===== src/rtl/mem_arbiter.sv =====
// mem_arbiter: shares a single-port memory between instruction fetch and load/store,
// D-priority with a streak limit so fetch cannot starve.
module mem_arbiter #(
    parameter int AWIDTH          = 32,
    parameter int DWIDTH          = 32,
    parameter int MAX_DATA_STREAK = 4
) (
    input  logic              clk,
    input  logic              rst,
    input  logic              if_req_i,
    input  logic [AWIDTH-1:0] if_addr_i,
    output logic              if_gnt_o,
    output logic              if_rvalid_o,
    output logic [DWIDTH-1:0] if_rdata_o,
    input  logic              d_req_i,
    input  logic              d_we_i,
    input  logic [AWIDTH-1:0] d_addr_i,
    input  logic [DWIDTH-1:0] d_wdata_i,
    input  logic [2:0]        d_size_i,
    output logic              d_gnt_o,
    output logic              d_rvalid_o,
    output logic [DWIDTH-1:0] d_rdata_o,
    output logic [AWIDTH-1:0] mem_addr_o,
    output logic [DWIDTH-1:0] mem_data_o,
    output logic [2:0]        mem_size_o,
    output logic              mem_read_en_o,
    output logic              mem_write_en_o,
    input  logic [DWIDTH-1:0] mem_data_i
);
    localparam logic [2:0] MEM_WORD = 3'd2;
    localparam int SW = $clog2(MAX_DATA_STREAK + 1);
    localparam logic [SW-1:0] STREAK_MAX = SW'(MAX_DATA_STREAK);

    typedef enum logic [1:0] {IDLE, ACCESS, RESP} state_t;

    state_t            state_q, state_d;
    logic [SW-1:0]     streak_q, streak_d;
    logic              owner_d_q;
    logic              we_q;
    logic [AWIDTH-1:0] addr_q;
    logic [DWIDTH-1:0] wdata_q;
    logic [2:0]        size_q;
    logic [DWIDTH-1:0] if_rdata_q, d_rdata_q;
    logic              can_gnt, if_wins;

    always_comb begin
        // No grant while reset is asserted so every output reads 0 in reset.
        can_gnt  = rst && (state_q != ACCESS);
        if_wins  = if_req_i && (streak_q == STREAK_MAX);
        d_gnt_o  = can_gnt && d_req_i && !if_wins;
        if_gnt_o = can_gnt && if_req_i && !d_gnt_o;
        state_d  = (state_q == ACCESS) ? RESP : (d_gnt_o || if_gnt_o) ? ACCESS : IDLE;
        streak_d = if_gnt_o ? '0 :
                   !d_gnt_o ? streak_q :
                   !if_req_i ? '0 :
                   (streak_q == STREAK_MAX) ? streak_q : streak_q + SW'(1);
    end

    always_ff @(posedge clk or negedge rst) begin
        if (!rst) begin
            state_q  <= IDLE;
            streak_q <= '0;
        end else begin
            state_q  <= state_d;
            streak_q <= streak_d;
        end
    end

    always_ff @(posedge clk or negedge rst) begin
        if (!rst) begin
            owner_d_q  <= 1'b0;
            we_q       <= 1'b0;
            addr_q     <= '0;
            wdata_q    <= '0;
            size_q     <= '0;
            if_rdata_q <= '0;
            d_rdata_q  <= '0;
        end else begin
            if (d_gnt_o) begin
                owner_d_q <= 1'b1;
                we_q      <= d_we_i;
                addr_q    <= d_addr_i;
                wdata_q   <= d_wdata_i;
                size_q    <= d_size_i;
            end else if (if_gnt_o) begin
                owner_d_q <= 1'b0;
                we_q      <= 1'b0;
                addr_q    <= if_addr_i;
                size_q    <= MEM_WORD;
            end
            if (state_q == ACCESS) begin
                if (owner_d_q) d_rdata_q <= we_q ? '0 : mem_data_i;
                else if_rdata_q <= mem_data_i;
            end
        end
    end

    assign mem_addr_o     = addr_q;
    assign mem_data_o     = wdata_q;
    assign mem_size_o     = size_q;
    assign mem_read_en_o  = (state_q == ACCESS) && !we_q;
    assign mem_write_en_o = (state_q == ACCESS) && we_q;
    assign if_rvalid_o    = (state_q == RESP) && !owner_d_q;
    assign d_rvalid_o     = (state_q == RESP) && owner_d_q;
    assign if_rdata_o     = if_rdata_q;
    assign d_rdata_o      = d_rdata_q;
endmodule

===== config.mk =====
export PLATFORM = ihp-sg13g2
export DESIGN_NAME = mem_arbiter
export DESIGN_NICKNAME = d
export VERILOG_FILES = /design/src/rtl/mem_arbiter.sv
export SDC_FILE = /design/constraint.sdc
export NUM_CORES = 1
export LEC_CHECK = 0
export BUFFER_PORTS_ARGS = -buffer_cell sg13g2_buf_4
export CORE_AREA = 18 18 167 170
export DETAILED_ROUTE_END_ITERATION = 7
export DIE_AREA = 0 0 185 188
export HOLD_SLACK_MARGIN = 0.02
export PLACE_DENSITY = 0.92
export SYNTH_ARGS = -nofsm -noshare
export SYNTH_HDL_FRONTEND = slang
export SYNTH_SLANG_ARGS = --single-unit

===== constraint.sdc =====
create_clock -name clk -period 1.3 [get_ports clk]
set_input_delay 0.26 -clock clk [delete_from_list [all_inputs] [get_ports clk]]
set_output_delay 0.26 -clock clk [all_outputs]
set_load 0.005 [all_outputs]

### After elaboration in Yosys (flattened, before gate mapping)

Index checks and enable logic that the tools add are counted.

| cells by class | value |
|---|---|
| equal/unequal tests | 5 |
| reduce and logical (&&, ||, !) cells | 19 |
| muxes and demuxes | 14 |
| $add $sub $neg | 1 |
| bitwise operators | 1 |

Operators by type and width:

| kind | count |
|---|---|
| $mux 32 | 3 |
| $mux 3 | 6 |
| $logic_and 1x1->1 | 10 |
| $reduce_and 2->1 | 3 |
| $logic_not 1->1 | 4 |
| $mux 1 | 4 |
| $add 3x1->3 const B | 1 |
| $eq 3x3->1 const B | 1 |
| $ne 3x3->1 const B | 1 |
| $eq 2x1->1 const B | 1 |
| $eq 2x2->1 const B | 1 |
| $mux 2 | 1 |
| $ne 2x1->1 const B | 1 |
| $reduce_bool 2->1 | 1 |
| $logic_or 1x1->1 | 1 |
| $not 1->1 | 1 |

| word-level totals | value |
|---|---|
| output and inout port bits | 137 |
| bits of input ports | 136 |
| logic and storage cells | 49 |
| register bits | 138 |

### Logic depth before layout (Yosys ltp)

Gate-level depths: netlist (run 1).

| depth | value |
|---|---|
| depth after elaboration | 9 |
| gate-level depth with buffers | 7 |
| depth with buffers taken out | 5 |

### Worst setup path before layout (run 1)

No wires, ideal clock.

| timing | value |
|---|---|
| kind | input-to-output |
| from | input if_req_i |
| to | output if_gnt_o |
| path slack | 0.238 ns |
| data arrival time | 0.802 ns |
| stages on the path | 5 |
| required time | 1.040 ns |
| path through | nor2b_2 > a21o_1 > buf_1 > buf_2 > and2_1 |

| between the ends | value |
|---|---|
| cells in the longest elaborated chain, start to end | 5 |

Ends and longest elaborated chain:

| what | RTL line | source |
|---|---|---|
| from (decl) | 10 | `input logic if_req_i,` |
| $logic_and 1x1->1 | 49 | `if_wins = if_req_i && (streak_q == STREAK_MAX);` |
| $logic_not 1->1 | 50 | `d_gnt_o = can_gnt && d_req_i && !if_wins;` |
| $logic_and 1x1->1 | 50 |  |
| $logic_not 1->1 | - |  |
| $logic_and 1x1->1 * | 51 | `if_gnt_o = can_gnt && if_req_i && !d_gnt_o;` |
| to (decl) | 12 | `output logic if_gnt_o,` |

Every way passes the cells marked *; elsewhere a longest branch is shown, timed or not.

### Worst setup path after layout (run 1)

| timing | value |
|---|---|
| from | register state_q[1] |
| to | output d_gnt_o |

| between the ends | value |
|---|---|
| cells in the longest elaborated chain, start to end | 4 |

Ends and longest elaborated chain:

| what | RTL line | source |
|---|---|---|
| from (decl) | 36 | `state_t state_q, state_d;` |
| from (signal assigned) | 64 | `state_q <= state_d;` |
| $ne 2x1->1 | 48 | `can_gnt = rst && (state_q != ACCESS);` |
| $logic_and 1x1->1 | 48 |  |
| $logic_and 1x1->1 (2 in series) | 50 |  |
| to (decl) | 20 | `output logic d_gnt_o,` |

No other way between the ends.

==> results of run 1 <==
flip-flops by register name, indices dropped and copies added, names as in the netlist:
| signal | flops |
|---|---|
| d_rdata_o | 32 |
| if_rdata_o | 32 |
| mem_addr_o | 32 |
| mem_data_o | 32 |
| mem_size_o | 3 |
| streak_q | 3 |
| state_q | 2 |
| owner_d_q | 1 |
| we_q | 1 |
power breakdown:
group | switching, mW | internal (mW)
registers | 0.489 | 7.22
clock network | 1.53 | 3.66
logic | 1.05 | 1.80
total | 3.07 | 12.7
stage by stage:
step,total power [mW],cell area [µm²],cells,hold WS (ns),worst slack (ns)
2_1_floorplan,8.40,10600,513,0.270,0.238
3_3_place_gp,10.4,14900,829,0.276,0.109
3_5_place_dp,10.5,14900,829,0.281,0.0519
4_1_cts,15.8,16600,901,0.0649,-0.00395
5_1_grt,16.3,16700,907,0.0628,-0.0234
6_report,15.8,16700,907,0.0828,0.0253
cells by family (layout without fill, tap and decap cells):
family          count (synthesis)  after routing  synth area share
simple gates                  219            219             0.176
compound gates                 44             44            0.0394
buf+inv                        48            442            0.0398
flops                         138            138             0.636
mux                            64             64             0.109
layout make-up:
cell class                 count  area [µm²]
sequential                   138        6770
fill                         811        5130
timing repair buffer         372        4870
multi-input combinational    327        3460
clock buffer                  49        1500
inverter                      11        78.0
clock inverter                10        54.4
repair_timing:
item                                    in CTS  in global routing
endpoints found under the hold margin        0                  0
setup buffers                               15                  9
pin swaps                                    5                  2
resized for setup                           13                 12
endpoints found under the setup margin       2                 26
cells in the mapped netlist, types with 2 or more instances:
master    instances  area, µm²
buf_1            19        138
nor2b_1           3       27.2
nand3_1          97        880
buf_8             3       70.8
o21ai_1          38        345
inv_1            10       54.4
nor3_1            2       18.1
and2_1            5       45.4
a21o_1            2       25.4
buf_2            14        127
nand2_1          72        523
nand2b_1         32        290
nor2_1            2       14.5
dfrbpq_1        138       6760
mux2_1           64       1160
worst max-delay path, delay by kind of cell, from the launching register on:
family	cells	cell delay (ns)
flip-flops	1	0.17
buffers and inverters	3	0.17
AND/OR/NAND/NOR	3	0.32
cell usage in the layout (no fill, tap or decap):
cell type	count
and3_2	1
and2_1	2
a21o_2	1
inv_4	1
a21o_1	1
nand2b_2	1
nor2b_1	2
buf_1	84
buf_2	7
nand2_2	1
a21oi_2	1
nand2_1	72
buf_4	273
nor3_1	2
nor2_1	1
a22oi_1	1
o21ai_1	38
or2_1	1
a21oi_1	1
a221oi_1	1
nand2b_1	32
nor2b_2	2
nand3_1	97
and2_2	3
dfrbpq_1	135
mux2_1	64
inv_1	19
inv_8	1
buf_8	39
dfrbpq_2	3
buf_16	18
nor2_2	2
worst paths after layout:
kind	endpoint	cells after the start	startpoint
setup / recovery	d_gnt_o	6	state_q[1]
hold / removal	d_rdata_o[26]	3	mem_data_i[26]
setup reg to reg	mem_data_o[18]	7	state_q[1]
hold reg to reg	d_rdata_o[28]	2	d_rdata_o[28]
max in group asynchronous	if_rdata_o[14]	4	rst
min in group asynchronous	d_rdata_o[25]	2	rst
per-layer routing:
metal	track usage	share of wire	up-vias
Metal1	-	-	2655
Metal2	0.272	0.50	2496
Metal3	0.188	0.47	133
Metal4	0.00440	0.026	0
Metal5	0	0	-
==> key figures, run 1 <==
Floorplan
  – Die Wd: 185 µm
  – Die height: 188 µm
  – IO Pins: 273
  – Die area: 34800 µm²
  – Initial Utilization: 0.486
  – Core area: 21900 µm²
  – Rows: 39
  – Tap Cells: 0

Power and ir drop
  – PwrDens: 941 nW/µm²
  – Leakage dissipation: 511 nW
  – Max VDD drop: 0.0110 V

Placement
  – I/O Buffers: 272
  – DPL Wire Length: 23500 µm
  – Routability cong.: 0.619

Clock tree
  – Hold_buf cts: 0
  – Reg clk slew, reported paths: 0.02 ns
  – CTS max path bufs: 3
  – TritonCTS Buffers: 49
  – H-tree levels: 5
  – CTS sink count: 138
  – Clock Latency Late Sink: 0.36 ns
  – Root Buffer: buf_8
  – CTS tree: done

Outcome
  – Failing checks: max-fanout violations
  – Outcome: finished, violations left

Logic synthesis
  – Avg Synthesized Cell Area: 20.7 µm²
  – Mapped Area: 10600 µm²
  – Synthesized instance count: 513
  – Synth warn: 1
  – Top FF cell, synth: dfrbpq_1
  – Synthesized Nets: 649
  – Flip-flop and latch count after synthesis: 138
  – Seq/Total Area, Yosys: 0.636
  – Post-synthesis cell type count: 27

Timing
  – Setup Skew: 0.00925 ns
  – Max Slew Vio Count: 0
  – Max Freq: 785 MHz
  – Max-fanout violation count: 1
  – Tcrit/Tclk final: 0.981
  – Relative slew slack: 0.905
  – RSZ-0062 raised after global routing: yes
  – Final Hold Vio Count: 0
  – Final min period: 1.27 ns
  – Worst-margin pin slew: 0.239 ns
  – TNS Setup: 0 ns
  – Setup-failing EPs final: 0

Detailed routing
  – Drt drc: 0
  – Total number of vias: 5284
  – Routed length on Metal2: 15300 µm
  – WL final: 30300 µm
  – Vias per std cell: 5.83
  – Avg WL per Cell: 33.4 µm
  – Remaining antenna violation count: 0
  – DRT iter0 DRCs: 269
  – Routed wl Metal3: 14200 µm
  – Metal4 routed WL: 802 µm
  – Drt first pass iters: 5

Worst setup path
  – CP cell instances: nand2b_2 -> and2_2 -> nand2_2 -> inv_8 -> buf_16 -> buf_16
  – Worst-path fanout max: 3
  – Required time of the critical path: 1.04 ns
  – Setup CP Type: reg2out
  – CP endpoint kind: primary output
  – CP arrival: 1.01 ns
  – Startpoint Class: register
  – CP most frequent cell: buf_16
  – Max stage delay on crit path: 0.17 ns
  – Worst reg2reg setup slack: 0.04 ns
  – Crit path max-delay cell type: dfrbpq_1

Global routing
  – Vias in the first global route: 5643
  – GRT Overall Usage: 0.114
  – Total grt overflow: 0
  – Pin count of the biggest net entering global routing: 17
  – Initial antenna violation count: 0
  – Global-route wire length before repair: 44700 µm

Layout
  – Area Overhead vs Synth: 57.4%
  – Final net count: 1035
  – Final Core Density: 0.765
  – Layout cell share with drive strength beyond 1: 0.390
  – # diodes: 0

Min path
  – Hold Path Class: in2reg

Job
  – Max-Cap Viols: 0
Note: power is estimated with default switching activity, not from simulation.
==> run 2: changes to the inputs <==
BUFFER_PORTS_ARGS = -buffer_cell sg13g2_buf_2   (was -buffer_cell sg13g2_buf_4)
CAP_MARGIN = 5   (was not set)
PLACE_DENSITY = 0.88   (was 0.92)
==> run 2 against run 1 <==
  * Final cell count is 0.33% lower
  * Maximum frequency is 2.6% lower
  * Sequential share of layout area increased by 4.1 points
  * Register-to-register slack gained 0.04 ns
  * The run ends with max-fanout violations, negative setup slack unresolved
  * Clock-buffer cell count stayed put
  * Worst setup slack got worse by 0.034 ns
  * Combinational power fell by 21%
  * Clock power is 1% higher
==> key figures, run 2 (synthesis gave the netlist of run 1 again) <==
Clock tree
  – H-tree levels: 5
  – Reg clk slew, reported paths: 0.03 ns
  – CTS tree: done
  – CTS max path bufs: 3
  – Clock Latency Late Sink: 0.37 ns
  – CTS sink count: 138
  – TritonCTS Buffers: 49
  – Hold_buf cts: 0
  – Root Buffer: buf_8

Layout
  – Commonest non-fill, non-tap cells in the layout: buf_2 (284), dfrbpq_1 (136), nand3_1 (97)
  – Final net count: 1032
  – Final Instance Count excl. Fillers: 904
  – Most common cell after layout, fill and taps aside: buf_2
  – Layout cell share with drive strength beyond 1: 0.394
  – # diodes: 0
  – Area Overhead vs Synth: 42.9%
  – Final Core Density: 0.695

Worst setup path
  – Crit path max-delay family: simple AND/OR/NAND/NOR gates
  – CP cell instances: nand2b_2 -> and3_2 -> and2_1 -> buf_2
  – Startpoint Class: register
  – CP endpoint kind: primary output
  – WP buf/inv: 1
  – Max stage delay on crit path: 0.20 ns
  – Setup CP Type: reg2out
  – CP arrival: 1.05 ns
  – Crit path max-delay cell type: and3_2
  – Required time of the critical path: 1.04 ns
  – Worst-path fanout max: 6

Floorplan
  – Tap Cells: 0
  – Die height: 188 µm
  – IO Pins: 273
  – Rows: 39
  – Die Wd: 185 µm
  – Die area: 34800 µm²
  – Initial Utilization: 0.486
  – Core area: 21900 µm²

Power and ir drop
  – Max VDD drop: 0.0149 V
  – Leakage dissipation: 561 nW
  – PwrDens: 995 nW/µm²
  – Total chip power: 15.1 mW

Outcome
  – Outcome: finished, violations left
  – Failing checks: max-fanout violations, negative setup slack

Min path
  – Hold Path Class: in2reg

Placement
  – DPL Wire Length: 21900 µm
  – Routability cong.: 0.656
  – Placed instance count: 833
  – I/O Buffers: 272
  – Pre-CTS setup slack: 0.0687 ns

Detailed routing
  – WL final: 28500 µm
  – DRT iter0 DRCs: 258
  – Avg WL per Cell: 31.5 µm
  – Drt first pass iters: 4
  – Remaining antenna violation count: 0
  – Total number of vias: 5150
  – Vias per std cell: 5.70
  – Drt drc: 0

Global routing
  – Initial antenna violation count: 0
  – Global-route wire length before repair: 41700 µm
  – GRT Overall Usage: 0.107
  – Total grt overflow: 0
  – Vias in the first global route: 5503
  – Pin count of the biggest net entering global routing: 17

Timing
  – Final Hold Vio Count: 0
  – Relative slew slack: 0.906
  – Max-fanout violation count: 1
  – RSZ-0062 raised after global routing: yes
  – Setup Skew: 0.0156 ns
  – TNS Setup: -0.00885 ns
  – Final worst slack: -0.00885 ns
  – Max Slew Vio Count: 0
  – Max Freq: 764 MHz
  – Setup-failing EPs final: 1
  – Tcrit/Tclk final: 1.01
  – Worst-margin pin slew: 0.235 ns
  – Final min period: 1.31 ns

Job
  – Max-Cap Viols: 0
## run 2: cell type report
class                   count  area [µm²]
fillers                   949        6670
clock inverters            10        54.4
inverters                  11        74.4
flip-flops and latches    138        6760
multi-input cells         327        3460
repair buffers            369        3340
clock buffers              49        1500
## run 2: worst paths after layout
kind	start	slack, ns	end	depth (start not counted)
setup reg to reg	state_q[1]	0.08	mem_data_o[13]	7
min in group asynchronous	rst	0.27	mem_addr_o[0]	2
max in group asynchronous	rst	0.45	mem_data_o[3]	4
hold reg to reg	d_rdata_o[28]	0.28	d_rdata_o[28]	2
setup / recovery	state_q[1]	-0.009	if_gnt_o	4
hold / removal	d_size_i[1]	0.08	mem_size_o[1]	3
## run 2: metrics by stage
stage	area (µm²)	hold slack (ns)
after floorplan	10600	0.270
after global placement	13500	0.270
after detailed placement	13500	0.276
after CTS	15200	0.0452
after global routing	15200	0.0459
final	15200	0.0762
## run 2: layer usage
metal   global-route usage  vias up  wire length [µm]
Metal3               0.184      120             13800
Metal4             0.00251        0               589
Metal2               0.249     2387             14200
Metal5                   0        -                 0
Metal1                   -     2643                 -
## run 2: power breakdown
group	internal (mW)	switching, mW
clock	3.67	1.58
combinational	1.25	0.990
sequential	7.22	0.426
total	12.1	2.99
## run 2: tightest hold or removal path, delay by kind of cell
family                 cells  cell delay, ns
buffers and inverters      2            0.09
AO/OA/AOI/OAI              1            0.05
## run 2: timing repair
| item | in CTS | in global routing |
|---|---|---|
| setup buffers | 6 | 7 |
| endpoints found under the setup margin | 2 | 25 |
| pin swaps | 2 | 2 |
| resized for setup | 8 | 9 |
